File: config.mk
export PLATFORM = asap7
export DESIGN_NAME = drp_arbiter
export DESIGN_NICKNAME = d
export VERILOG_FILES = /design/src/rtl/drp_arbiter.sv
export SDC_FILE = /design/constraint.sdc
export NUM_CORES = 1
export LEC_CHECK = 0
export BUFFER_PORTS_ARGS = -buffer_cell BUFx4_ASAP7_75t_R
export CORE_MARGIN = 0.75
export CORE_UTILIZATION = 35
export CORNER = TC
export CTS_BUF_LIST = BUFx8_ASAP7_75t_R
export CTS_CLUSTER_DIAMETER = 50
export DETAILED_ROUTE_END_ITERATION = 6
export HOLD_SLACK_MARGIN = 2.0
export PLACE_DENSITY = 0.66
export SLEW_MARGIN = 25
export SYNTH_ARGS = -nofsm -noshare
export SYNTH_HDL_FRONTEND = slang
export SYNTH_SLANG_ARGS = --single-unit
File: constraint.sdc
# times in ps, capacitances in fF
create_clock -name dclk -period 690 [get_ports dclk]
set_clock_uncertainty 10 [all_clocks]
set_input_delay 34.5 -clock dclk [delete_from_list [all_inputs] [get_ports dclk]]
set_output_delay 34.5 -clock dclk [all_outputs]
set_load 5 [all_outputs]
File: src/rtl/drp_arbiter.sv
// drp_arbiter: round-robin sharing of one GT DRP port between NUM_REQ PCS/PMA
// cores. Implements the drp_req/drp_gnt handshake, forwards the grantee's DRP
// access, routes the response back to that core only and bounds every access
// with a timeout so a hung DRP cannot lock a core out.
module drp_arbiter #(
  parameter int NUM_REQ = 2,
  parameter int TIMEOUT = 1024
) (
  input  logic                       dclk,
  input  logic                       areset,
  input  logic [NUM_REQ-1:0]         req,
  output logic [NUM_REQ-1:0]         gnt,
  input  logic [NUM_REQ-1:0]         den_i,
  input  logic [NUM_REQ-1:0]         dwe_i,
  input  logic [16*NUM_REQ-1:0]      daddr_i,
  input  logic [16*NUM_REQ-1:0]      di_i,
  output logic [NUM_REQ-1:0]         drdy_o,
  output logic [15:0]                drpdo_o,
  output logic                       gt_den,
  output logic                       gt_dwe,
  output logic [15:0]                gt_daddr,
  output logic [15:0]                gt_di,
  input  logic                       gt_drdy,
  input  logic [15:0]                gt_drpdo,
  output logic [$clog2(NUM_REQ)-1:0] owner,
  output logic                       busy,
  output logic [7:0]                 timeout_cnt
);

  localparam int OW = $clog2(NUM_REQ);
  localparam int TW = $clog2(TIMEOUT + 1);

  typedef enum logic [1:0] {IDLE, GRANT, ACCESS} state_t;

  state_t               state_reg, state_next;
  logic [OW-1:0]        owner_reg, owner_next;
  logic [NUM_REQ-1:0]   gnt_reg, gnt_next;
  logic [NUM_REQ-1:0]   drdy_reg, drdy_next;
  logic [15:0]          drpdo_reg, drpdo_next;
  logic                 gt_den_reg, gt_den_next;
  logic                 gt_dwe_reg, gt_dwe_next;
  logic [15:0]          gt_daddr_reg, gt_daddr_next;
  logic [15:0]          gt_di_reg, gt_di_next;
  logic [TW-1:0]        timer_reg, timer_next;
  logic [7:0]           tcnt_reg, tcnt_next;
  logic                 busy_reg;
  logic                 done;
  logic [OW-1:0]        winner;

  // Per-core views of the packed address/data buses
  logic [15:0] daddr_arr [NUM_REQ];
  logic [15:0] di_arr    [NUM_REQ];

  generate
    for (genvar gi = 0; gi < NUM_REQ; gi++) begin : g_unpack
      assign daddr_arr[gi] = daddr_i[16*gi +: 16];
      assign di_arr[gi]    = di_i[16*gi +: 16];
    end
  endgenerate

  // Round-robin winner: first active request after the last grantee
  always_comb begin
    logic [OW-1:0] cur;
    logic          found;
    winner = owner_reg;
    cur    = owner_reg;
    found  = 1'b0;
    for (int i = 0; i < NUM_REQ; i++) begin
      cur = (cur == OW'(NUM_REQ - 1)) ? '0 : cur + 1'b1;
      if (!found && req[cur]) begin
        winner = cur;
        found  = 1'b1;
      end
    end
  end

  // Next-state and next-output logic for the IDLE/GRANT/ACCESS handshake
  always_comb begin
    state_next    = state_reg;
    owner_next    = owner_reg;
    gnt_next      = gnt_reg;
    drdy_next     = '0;
    drpdo_next    = drpdo_reg;
    gt_den_next   = 1'b0;
    gt_dwe_next   = 1'b0;
    gt_daddr_next = gt_daddr_reg;
    gt_di_next    = gt_di_reg;
    timer_next    = timer_reg;
    tcnt_next     = tcnt_reg;
    done          = 1'b0;
    case (state_reg)
      IDLE: begin
        if (|req) begin
          owner_next       = winner;
          gnt_next         = '0;
          gnt_next[winner] = 1'b1;
          state_next       = GRANT;
        end
      end
      GRANT: begin
        // A strobe in the same cycle as the request drop still gets served
        if (den_i[owner_reg]) begin
          gt_den_next   = 1'b1;
          gt_dwe_next   = dwe_i[owner_reg];
          gt_daddr_next = daddr_arr[owner_reg];
          gt_di_next    = di_arr[owner_reg];
          timer_next    = '0;
          state_next    = ACCESS;
        end else if (!req[owner_reg]) begin
          gnt_next   = '0;
          state_next = IDLE;
        end
      end
      ACCESS: begin
        timer_next = timer_reg + 1'b1;
        if (gt_drdy) begin
          drpdo_next = gt_drpdo;
          done       = 1'b1;
        end else if (timer_reg == TW'(TIMEOUT - 1)) begin
          // Synthetic completion so the core never waits forever
          drpdo_next = 16'h0000;
          if (tcnt_reg != 8'hFF) tcnt_next = tcnt_reg + 8'd1;
          done       = 1'b1;
        end
        if (done) begin
          drdy_next[owner_reg] = 1'b1;
          if (req[owner_reg]) begin
            state_next = GRANT;
          end else begin
            gnt_next   = '0;
            state_next = IDLE;
          end
        end
      end
      default: begin
        gnt_next   = '0;
        state_next = IDLE;
      end
    endcase
  end

  // State and registered outputs; reset aborts any access without a response
  always_ff @(posedge dclk or posedge areset) begin
    if (areset) begin
      state_reg    <= IDLE;
      owner_reg    <= OW'(NUM_REQ - 1);
      gnt_reg      <= '0;
      drdy_reg     <= '0;
      drpdo_reg    <= '0;
      gt_den_reg   <= 1'b0;
      gt_dwe_reg   <= 1'b0;
      gt_daddr_reg <= '0;
      gt_di_reg    <= '0;
      timer_reg    <= '0;
      tcnt_reg     <= '0;
      busy_reg     <= 1'b0;
    end else begin
      state_reg    <= state_next;
      owner_reg    <= owner_next;
      gnt_reg      <= gnt_next;
      drdy_reg     <= drdy_next;
      drpdo_reg    <= drpdo_next;
      gt_den_reg   <= gt_den_next;
      gt_dwe_reg   <= gt_dwe_next;
      gt_daddr_reg <= gt_daddr_next;
      gt_di_reg    <= gt_di_next;
      timer_reg    <= timer_next;
      tcnt_reg     <= tcnt_next;
      busy_reg     <= (state_next != IDLE);
    end
  end

  assign gnt         = gnt_reg;
  assign drdy_o      = drdy_reg;
  assign drpdo_o     = drpdo_reg;
  assign gt_den      = gt_den_reg;
  assign gt_dwe      = gt_dwe_reg;
  assign gt_daddr    = gt_daddr_reg;
  assign gt_di       = gt_di_reg;
  assign owner       = owner_reg;
  assign busy        = busy_reg;
  assign timeout_cnt = tcnt_reg;

endmodule
==> metrics.md, run 1 <==
| Metric | Value |
|---|---|
| Status | finished, final reports clean |
| Sw frac | 40.97% |
| DR iter-0 viols | 136 |
| I/O pin cnt | 153 |
| Max_cap viols | 0 |
| Worst-path clk slew | 15 ps |
| Worst Max-Slew Pin Slew | 212.7 ps |
| Synth cell types | 25 |
| Longest Clk Path Bufs | 2 |
| HPWL Detailed | 949 um |
| Gate Count Post-Synth | 410 |
| DIE HEIGHT | 14.27 um |
| Pint | 0.4085 mW |
| Logic gate share of total power | 52.4% |
| Die Wd | 14.27 um |
| RD Place Congestion | 0.5649 |
| Setup_tns | 0 ps |
| Clk sinks | 77 |
| Static Leak | 58.82 nW |
| Via-to-Cell Ratio | 6.060 |
| Share of layout cells above drive strength 1 | 37.17% |
| FMAX | 2530 MHz |
| Fin. Hold Viols | 0 |
| Routed via count | 4515 |
| Yosys warns | 1 |
| WL M4 | 81 um |
| # H-tree levels | 3 |
| WP data arrival | 417 ps |
| Power density over the cells | 8561 mW/mm2 |
| Clock Power Share | 14.4% |
| Row cnt | 47 |
| Insertion delay to the later sink of the worst-skew pair | 53 ps |
| Slowest cell on the critical path | DFFASRHQNx1 |
| TritonRoute pass-1 iters | 4 |
| Overall power | 0.6922 mW |
| GRT overflow | 0 |
| Worst path max stage delay | 88 ps |
| CTS tree | done |
| Vias in the first global route | 4505 |
| Cell taking the most area after synthesis | DFFASRHQNx1 |
| Fin crit period | 395.2 ps |
| Tcrit/Tclk final | 57.28% |
| Antenna Cells | 0 |
| Post-Syn Area | 57.08 um2 |
| Tightest Hold Check Type | input port to flop |
| RSZ-0062 raised after global routing | false |
| Flop pwr share | 33.3% |
| Startpoint Class | flop |
| CTS buffer count | 9 |
| Top cells by area, synth | DFFASRHQNx1 (51%), INVx1 (8.4%), AOI21x1 (6.9%), OA211x2 (6.9%), NAND2x1 (5.5%) |
| Critical path endpoint category | flop |
| First-pass GRT wire length | 2.058 mm |
| Critical path, cell by cell | AND2x2, AO21x1, NAND2x1, INVx1, OA211x2, AOI21x1 |
| Fillers | 873 |
| GR Util All Layers | 7.780% |
| Max Slew Vio Count | 0 |
| Synth Area per Inst | 0.1392 um2 |
| Clk root buf | BUFx8 |
| Sw power | 0.2836 mW |
| Final ANT Viol Nets | 0 |
| Core footprint | 161.7 um2 |
| Slew HR | 33.52% |
| M3 wire length | 630 um |
| Total Routed Length | 1.263 mm |
| # nets final | 735 |
| Initial Util | 35.30% |
| Synthesis-to-finish area growth | 41.66% |
| Die area | 203.6 um2 |
| Maximum vdd drop | 1841 uV |
| Synth top area share | 51.14% |
| Post-CTS setup buffers | 0 |
| Wire length on M2 | 447 um |
| Critical Path RT | 712 ps |
| Post-route DRC | 0 |
| Setup violators final | 0 |
| Port bufs | 152 |
| Register area share after synthesis | 51.14% |
| Routed len/inst | 1.695 um |
| Critical path class | flop to flop |
| FF+latch count, synth | 77 |
| Largest net degree at the start of global routing | 69 |
| Crit Path Max Fanout | 35 |
==> what timing repair did <==
item | 4_1_cts | 5_1_grt
hold endpoints to repair | 32 | 1
resized for setup | 0 | 0
hold buffers | 13 | 1
==> kinds of logic (layout without fill, tap and decap cells) <==
family / Yosys count / in the layout / synth area share [%]
compound gates: 111 / 111 / 22.22
xor+xnor: 7 / 7 / 2.018
simple gates: 83 / 83 / 13.33
flops: 77 / 77 / 51.14
buf+inv: 131 / 296 / 11.21
other cells: 1 / 77 / 0.07663
==> worst paths after layout <==
| kind | cells after the start | start | slack (ps) | endpoint |
|---|---|---|---|---|
| setup / recovery | 6 | owner | 295 | gt_daddr[6] |
| hold / removal | 2 | gt_drpdo[4] | 4 | drpdo_o[4] |
| setup reg to reg | 6 | owner | 295 | gt_daddr[6] |
| hold reg to reg | 1 | gnt[1] | 47 | gnt[1] |
| max in group asynchronous | 4 | areset | 519 | gt_den |
| min in group asynchronous | 3 | areset | 15 | gt_di[12] |
==> routing by layer <==
layer	vias to the layer above	share of wire [%]	global-route usage, %
M1	1714	-	-
M7	-	0	0
M3	261	50	15.84
M4	127	6.4	1.997
M6	0	0	0
M5	0	8.2	4.596
M2	2413	35	15.74
==> final cells by class <==
class                           count  area, um2  share of cell area, %
Inverter                          110      4.841                  5.986
Clock buffer                       11      1.925                  2.380
Sequential cell                    77      29.19                  36.10
Clock inverter                      5     0.2333                 0.2885
Multi-Input combinational cell    201      21.45                  26.52
Tie cell                           77      3.368                  4.165
Tap cell                           94      2.741                  3.390
Timing Repair Buffer              170      17.12                  21.17
==> critical path, delay by kind of cell (launching register included) <==
| family | cells | cell delay [ps] |
|---|---|---|
| buf+inv | 1 | 76 |
| compound gates | 3 | 131 |
| simple gates | 2 | 58 |
| flops | 1 | 88 |
==> power by group through the flow <==
stage | Sequential [mW] | Clock [mW] | Combinational (mW)
5_1_grt | 0.234 | 0.106 | 0.380
6_report | 0.230 | 0.0994 | 0.362
4_1_cts | 0.231 | 0.102 | 0.361
3_3_place_gp | 0.233 | 0 | 0.356
3_5_place_dp | 0.234 | 0 | 0.359
2_1_floorplan | 0.227 | 0 | 0.258
==> synthesized netlist by cell type <==
cell and instances:
NOR3x1 2, INVx1 110, OR4x1 7, BUFx2 17, AND2x2 12, XNOR2x2 3, OA211x2 34, OA21x2 4
OR5x1 3, NOR2x1 10, OR3x2 1, AND3x1 4, XNOR2x1 2, XOR2x2 2, AOI21x1 34, OR3x1 7
AO21x1 11, OAI21x1 8, BUFx3 4, NAND2x1 36, TIEHIx1 1, AO211x2 1, AO32x1 19, OR2x2 1
DFFASRHQNx1 77
==> layout by cell type (no fill, tap or decap), types with 3 or more instances in the layout <==
| cell type | count |
|---|---|
| NAND2x1 | 36 |
| AND2x2 | 12 |
| OAI21x1 | 8 |
| OA21x2 | 4 |
| OR4x1 | 7 |
| AO32x1 | 19 |
| INVx2 | 3 |
| OA211x2 | 34 |
| BUFx4 | 152 |
| INVx1 | 112 |
| OR3x1 | 7 |
| TIEHIx1 | 77 |
| AND3x1 | 4 |
| XNOR2x2 | 3 |
| BUFx3 | 3 |
| NOR2x1 | 10 |
| AOI21x1 | 34 |
| OR5x1 | 3 |
| BUFx8 | 11 |
| AO21x1 | 11 |
| BUFx2 | 14 |
| DFFASRHQNx1 | 77 |
==> per-stage QoR <==
stage                     instance area, um2  utilization (%)  instances  setup slack, ps  hold WS (ps)
after floorplan                        60.40                -        486            351.2         34.58
after global placement                 77.36            47.84        714            300.6         47.82
after detailed placement               77.36            47.84        714            299.6         46.60
after CTS                              80.47            49.76        743            298.4         2.277
after global routing                   80.86            50.00        745            276.4         2.006
final                                  80.86            50.00        745            294.8         4.013
(Power assumes the default switching activity.)
==> run 2: changes to the inputs <==
ABC_AREA = 1   (was default)
PLACE_DENSITY = 0.65   (was 0.66)
clock period = 390 ps   (was 690 ps; I/O delays follow)
==> metrics.md, run 2 <==
| Metric | Value |
|---|---|
| Hold_buf cts | 50 |
| PostCTS Resize Cnt | 0 |
| Die area | 217.6 um2 |
| Static Leak | 65.77 nW |
| Tightest Hold Check Type | input port to flop |
| I/O pin cnt | 153 |
| Gate Count Post-Synth | 450 |
| Worst-path clk slew | 16 ps |
| R2r endpoint | timeout_cnt[0] |
| Top cells by count, synth | INVx1 (84), DFFASRHQNx1 (77), AO21x1 (70), NOR2x1 (44), AND2x2 (38) |
| Worst Max-Slew Pin Slew | 180.4 ps |
| Core footprint | 171.5 um2 |
| RD Place Congestion | 0.5552 |
| Register area share after synthesis | 47.50% |
| Die Wd | 14.75 um |
| Vias in the first global route | 4796 |
| TritonRoute pass-1 iters | 3 |
| Share of flip-flops with an asynchronous set or reset | 100.0% |
| Cell taking the most area after synthesis | DFFASRHQNx1 |
| First-pass GRT wire length | 2.118 mm |
| Hold path start | gt_drpdo[15] |
| Hold EP | drpdo_o[15] |
| Cell with the most instances after synthesis | INVx1 |
| Clk sinks | 77 |
| GRT overflow | 0 |
| Startpoint Class | flop |
| M3 wire length | 653 um |
| Antenna Cells | 0 |
| Post-CTS setup buffers | 0 |
| Max_cap viols | 0 |
| Power density over the cells | 14640 mW/mm2 |
| FMAX | 3221 MHz |
| Commonest cells after routing, fill and taps aside | BUFx4 (152), INVx1 (84), DFFASRHQNx1 (77), TIEHIx1 (77), AO21x1 (70) |
| Synth cell types | 27 |
| Max Slew Vio Count | 0 |
| RSZ-0062 raised after global routing | false |
| Setup_tns | 0 ps |
| Maximum vdd drop | 3495 uV |
| CTS tree | done |
| WP data arrival | 335 ps |
| Worst reg2reg setup slack | 79 ps |
| Row cnt | 48 |
| Longest Clk Path Bufs | 2 |
| Routed len/inst | 1.569 um |
| Critical path buffer and inverter count | 2 |
| Synth top area share | 47.50% |
| GR Util All Layers | 7.644% |
| Initial Util | 35.84% |
| Status | finished, final reports clean |
| Critical path, cell by cell | INVx1, NAND2x1, NOR2x1, INVx1, NOR2x2, NAND2x2, XOR2x1 |
| Critical Path RT | 415 ps |
| Yosys warns | 1 |
| WL M4 | 84 um |
| Slew HR | 43.61% |
| Top cells by area, synth | DFFASRHQNx1 (47%), AO21x1 (10%), NOR2x1 (6.3%), INVx1 (6.0%), AND2x2 (5.4%) |
| Fin crit period | 310.5 ps |
| Setup violators final | 0 |
| Share of layout cells above drive strength 1 | 39.78% |
| Critical path endpoint category | flop |
| Insertion delay to the later sink of the worst-skew pair | 53 ps |
| FF+latch count, synth | 77 |
| DIE HEIGHT | 14.75 um |
| Final ANT Viol Nets | 0 |
| Hold-critical path depth | 4 |
| Critical path depth | 7 |
| Total Routed Length | 1.310 mm |
| Routed via count | 4723 |
| # H-tree levels | 3 |
| Main synth FF type | DFFASRHQNx1 |
| Critical path class | flop to flop |
| RR Startpoint | state_reg[1] |
| Tcrit/Tclk final | 79.62% |
| Worst path max stage delay | 68 ps |
| Via-to-Cell Ratio | 5.656 |
| Largest net degree at the start of global routing | 67 |
| HPWL Detailed | 980.4 um |
| Fin. Hold Viols | 0 |
| Most common cell after layout, fill and taps aside | BUFx4 |
| Post-Syn Area | 61.46 um2 |
| DR iter-0 viols | 104 |
| CP top delay family | simple AND/OR/NAND/NOR gates |
| Slowest cell on the critical path | DFFASRHQNx1 |
| Clk root buf | BUFx8 |
| Crit Path Max Fanout | 11 |
| Most frequent CP cell | INVx1 |
| Synth Area per Inst | 0.1366 um2 |
| Port bufs | 152 |
| # nets final | 823 |
| CTS buffer count | 9 |
| Synthesis-to-finish area growth | 44.27% |
| Overall power | 1.298 mW |
| Worst R2R Path Depth | 7 |
| Wire length on M2 | 471 um |
| Post-route DRC | 0 |
## run 2: changes by cell type in the layout (fill, tap and decap cells not counted), sizes merged, moves of 23 or more
cell	previous run	this run
AND2	12	38
AO21	11	70
AOI21	34	7
BUF	181	228
INV	115	92
NOR2	10	49
OA211	34	0
## run 2: per-layer routing
layer  share of wire (%)  up-vias  track usage, %
M6                     0        0               0
M1                     -     1884               -
M4                   6.4      126           1.972
M5                   7.6        0           3.902
M2                    36     2467           15.94
M7                     0        -               0
M3                    50      246           15.63
## run 2: how the worst max path moves through the flow
stage / endpoint / slack (ps) / startpoint
3_5_place_dp: timeout_cnt[0] / 74 / state_reg[1]
4_1_cts: timeout_cnt[0] / 78 / state_reg[1]
2_1_floorplan: owner / 66 / areset
3_3_place_gp: timeout_cnt[0] / 77 / state_reg[1]
5_1_grt: timeout_cnt[4] / 64 / state_reg[1]
6_report: timeout_cnt[0] / 79 / state_reg[1]
## run 2: metrics by stage
| stage | cells | hold WS [ps] | cell area [um2] | setup slack (ps) | util (%) |
|---|---|---|---|---|---|
| CTS | 827 | 2.146 | 88.08 | 78.18 | 51.37 |
| detailed placement | 761 | 44.82 | 82.07 | 73.83 | 47.87 |
| global placement | 761 | 44.09 | 82.07 | 76.91 | 47.87 |
| floorplan | 526 | 18.47 | 64.78 | 66.16 | - |
| finish | 835 | 4.232 | 88.66 | 79.49 | 51.71 |
| global route | 835 | 2.174 | 88.66 | 63.80 | 51.71 |
## run 2: cell families (layout without fill, tap and decap cells)
family	after synthesis	after routing	synth area share, %
compound gates	114	114	19.22
xor+xnor	8	8	2.112
buf+inv	107	320	9.015
flops	77	77	47.50
other cells	1	77	0.07117
simple gates	143	143	22.09
## run 2: worst reg2reg max path, stage by stage (launching register included)
cell	delay (ps)
DFFASRHQNx1	68
INVx1	15
NAND2x1	61
NOR2x1	26
INVx1	19
NOR2x2	27
NAND2x2	38
XOR2x1	29
## run 2: where the power goes
group	switching, mW	internal [mW]
Sequential	0.0687	0.330
Combinational	0.388	0.321
Clock	0.0832	0.107
## run 2: area by class of cell
class | instances | area (um2)
fill | 852 | 82.80
clock buffer | 12 | 2.100
tie | 77 | 3.368
sequential | 77 | 29.19
clock inverter | 4 | 0.2624
timing repair buffer | 216 | 20.32
inverter | 88 | 3.937
multi-input combinational | 265 | 26.68
tap | 96 | 2.799
==> run 3: changes to the inputs <==
ABC_AREA = 0   (was 1)
PLACE_DENSITY = 0.66   (was 0.65)
clock period = 315 ps   (was 390 ps; I/O delays follow)
==> metrics.md, run 3 (synthesized netlist as in run 1, its figures left out) <==
| Metric | Value |
|---|---|
| Most common cell after layout, fill and taps aside | BUFx4 |
| Startpoint Class | flop |
| # nets final | 847 |
| CTS tree | done |
| Overall power | 1.607 mW |
| # H-tree levels | 3 |
| Crit Path Max Fanout | 6 |
| I/O pin cnt | 153 |
| Largest net degree at the start of global routing | 69 |
| Clk root buf | BUFx8 |
| GR Util All Layers | 8.268% |
| Post-CTS setup buffers | 0 |
| Via-to-Cell Ratio | 5.761 |
| Fillers | 813 |
| Vias in the first global route | 5114 |
| Setup violators final | 0 |
| Fin crit period | 308.1 ps |
| Power density over the cells | 17980 mW/mm2 |
| Hold_ws | 8.047 ps |
| Worst reg2reg setup slack | 7 ps |
| Routed via count | 4937 |
| R2r endpoint | timeout_cnt[3] |
| Insertion delay to the later sink of the worst-skew pair | 54 ps |
| Max_cap viols | 0 |
| Post-route DRC | 0 |
| Critical path class | flop to flop |
| RR Startpoint | timer_reg[0] |
| Placed cell area | 79.26 um2 |
| DIE HEIGHT | 14.27 um |
| Initial Util | 35.30% |
| Longest Clk Path Bufs | 2 |
| Core footprint | 161.7 um2 |
| Synthesis-to-finish area growth | 56.58% |
| WP data arrival | 333 ps |
| TritonRoute pass-1 iters | 4 |
| Critical Path RT | 340 ps |
| GRT overflow | 0 |
| Worst Max-Slew Pin Slew | 118.7 ps |
| Total Routed Length | 1.334 mm |
| Die area | 203.6 um2 |
| Routed len/inst | 1.557 um |
| First-pass GRT wire length | 2.217 mm |
| Tightest Hold Check Type | input port to flop |
| Worst-path clk slew | 16 ps |
| Port bufs | 152 |
| Share of layout cells above drive strength 1 | 46.92% |
| FMAX | 3246 MHz |
| Antenna Cells | 0 |
| Final ANT Viol Nets | 0 |
| Hold-critical path depth | 4 |
| Hold path start | req[1] |
| Worst R2R Path Depth | 5 |
| RD Place Congestion | 0.5577 |
| Static Leak | 70.08 nW |
| Critical path endpoint category | flop |
| Fin area | 89.38 um2 |
| DR iter-0 viols | 63 |
| Setup_tns | 0 ps |
| Hold EP | gnt[1] |
| Max Slew Vio Count | 0 |
| Commonest cells after routing, fill and taps aside | BUFx4 (152), INVx1 (109), BUFx2 (108), DFFASRHQNx1 (77), TIEHIx1 (77) |
| RSZ-0062 raised after global routing | false |
| HPWL Detailed | 993 um |
| Fin. Hold Viols | 0 |
| Clk sinks | 77 |
| Tcrit/Tclk final | 97.79% |
| Maximum vdd drop | 5575 uV |
| Row cnt | 47 |
| Status | finished, final reports clean |
| Die Wd | 14.27 um |
| CTS buffer count | 9 |
| Slew HR | 62.90% |
[run 3: cell types whose count changed in the layout (fill, tap and decap cells not counted), moves of 6 or more]
| cell | before | now |
|---|---|---|
| AND2x2 | 38 | 12 |
| AO21x1 | 70 | 10 |
| AO32x1 | 0 | 19 |
| AOI21x1 | 7 | 34 |
| BUFx2 | 58 | 108 |
| BUFx3 | 5 | 19 |
| INVx1 | 84 | 109 |
| NOR2x1 | 44 | 10 |
| OA211x2 | 0 | 34 |
| OAI21x1 | 14 | 8 |
| OAI22x1 | 18 | 0 |
| OR4x1 | 0 | 7 |
[run 3: power by group]
group	total [mW]	leakage, nW	switching [mW]	internal, mW
Clock	0.225	2.91	0.102	0.123
Combinational	0.889	53.8	0.482	0.407
Sequential	0.493	13.4	0.0676	0.426
Total	1.61	70.1	0.651	0.955
[run 3: how the worst max path moves through the flow]
stage / from / end / slack, ps
5_1_grt: state_reg[0] / gt_di[1] / 1
2_1_floorplan: timer_reg[0] / gnt[1] / -14
3_5_place_dp: timer_reg[7] / timeout_cnt[3] / -2
3_3_place_gp: timer_reg[7] / timeout_cnt[3] / 3
6_report: timer_reg[0] / timeout_cnt[3] / 7
4_1_cts: timer_reg[7] / timeout_cnt[3] / 0.4
[run 3: area by class of cell]
class / instances / area, um2 / share of cell area [%]
clock buffer: 11 / 1.925 / 2.153
clock inverter: 5 / 0.3062 / 0.3426
inverter: 110 / 4.841 / 5.416
multi-input combinational: 201 / 21.46 / 24.01
sequential: 77 / 29.19 / 32.66
tap: 94 / 2.741 / 3.067
tie: 77 / 3.368 / 3.768
timing repair buffer: 282 / 25.54 / 28.58
[run 3: per-stage QoR]
step	setup slack (ps)	std cells	utilization [%]
global placement	2.905	733	49.01
global route	1.382	857	55.27
CTS	0.4081	857	55.26
detailed placement	-1.664	733	49.01
finish	6.949	857	55.27
floorplan	-13.61	486	-
[run 3: per-layer routing]
metal	wire, um	vias up	GRT usage (%)
M1	-	1940	-
M2	435	2583	15.74
M3	707	305	18.23
M4	118	107	2.956
M5	72	2	3.211
M6	0	0	0
M7	0	-	0
[run 3: worst max-delay path: stages, from the launching register on]
cell	delay (ps)
DFFASRHQNx1	61
OR4x1	45
OR5x1	67
OR3x2	48
OR4x1	44
XNOR2x1	14
[run 3: repair_timing]
action,CTS,global route
resized for setup,0,1
hold buffers,108,0
hold endpoints to repair,71,0
endpoints found under the setup margin,0,39
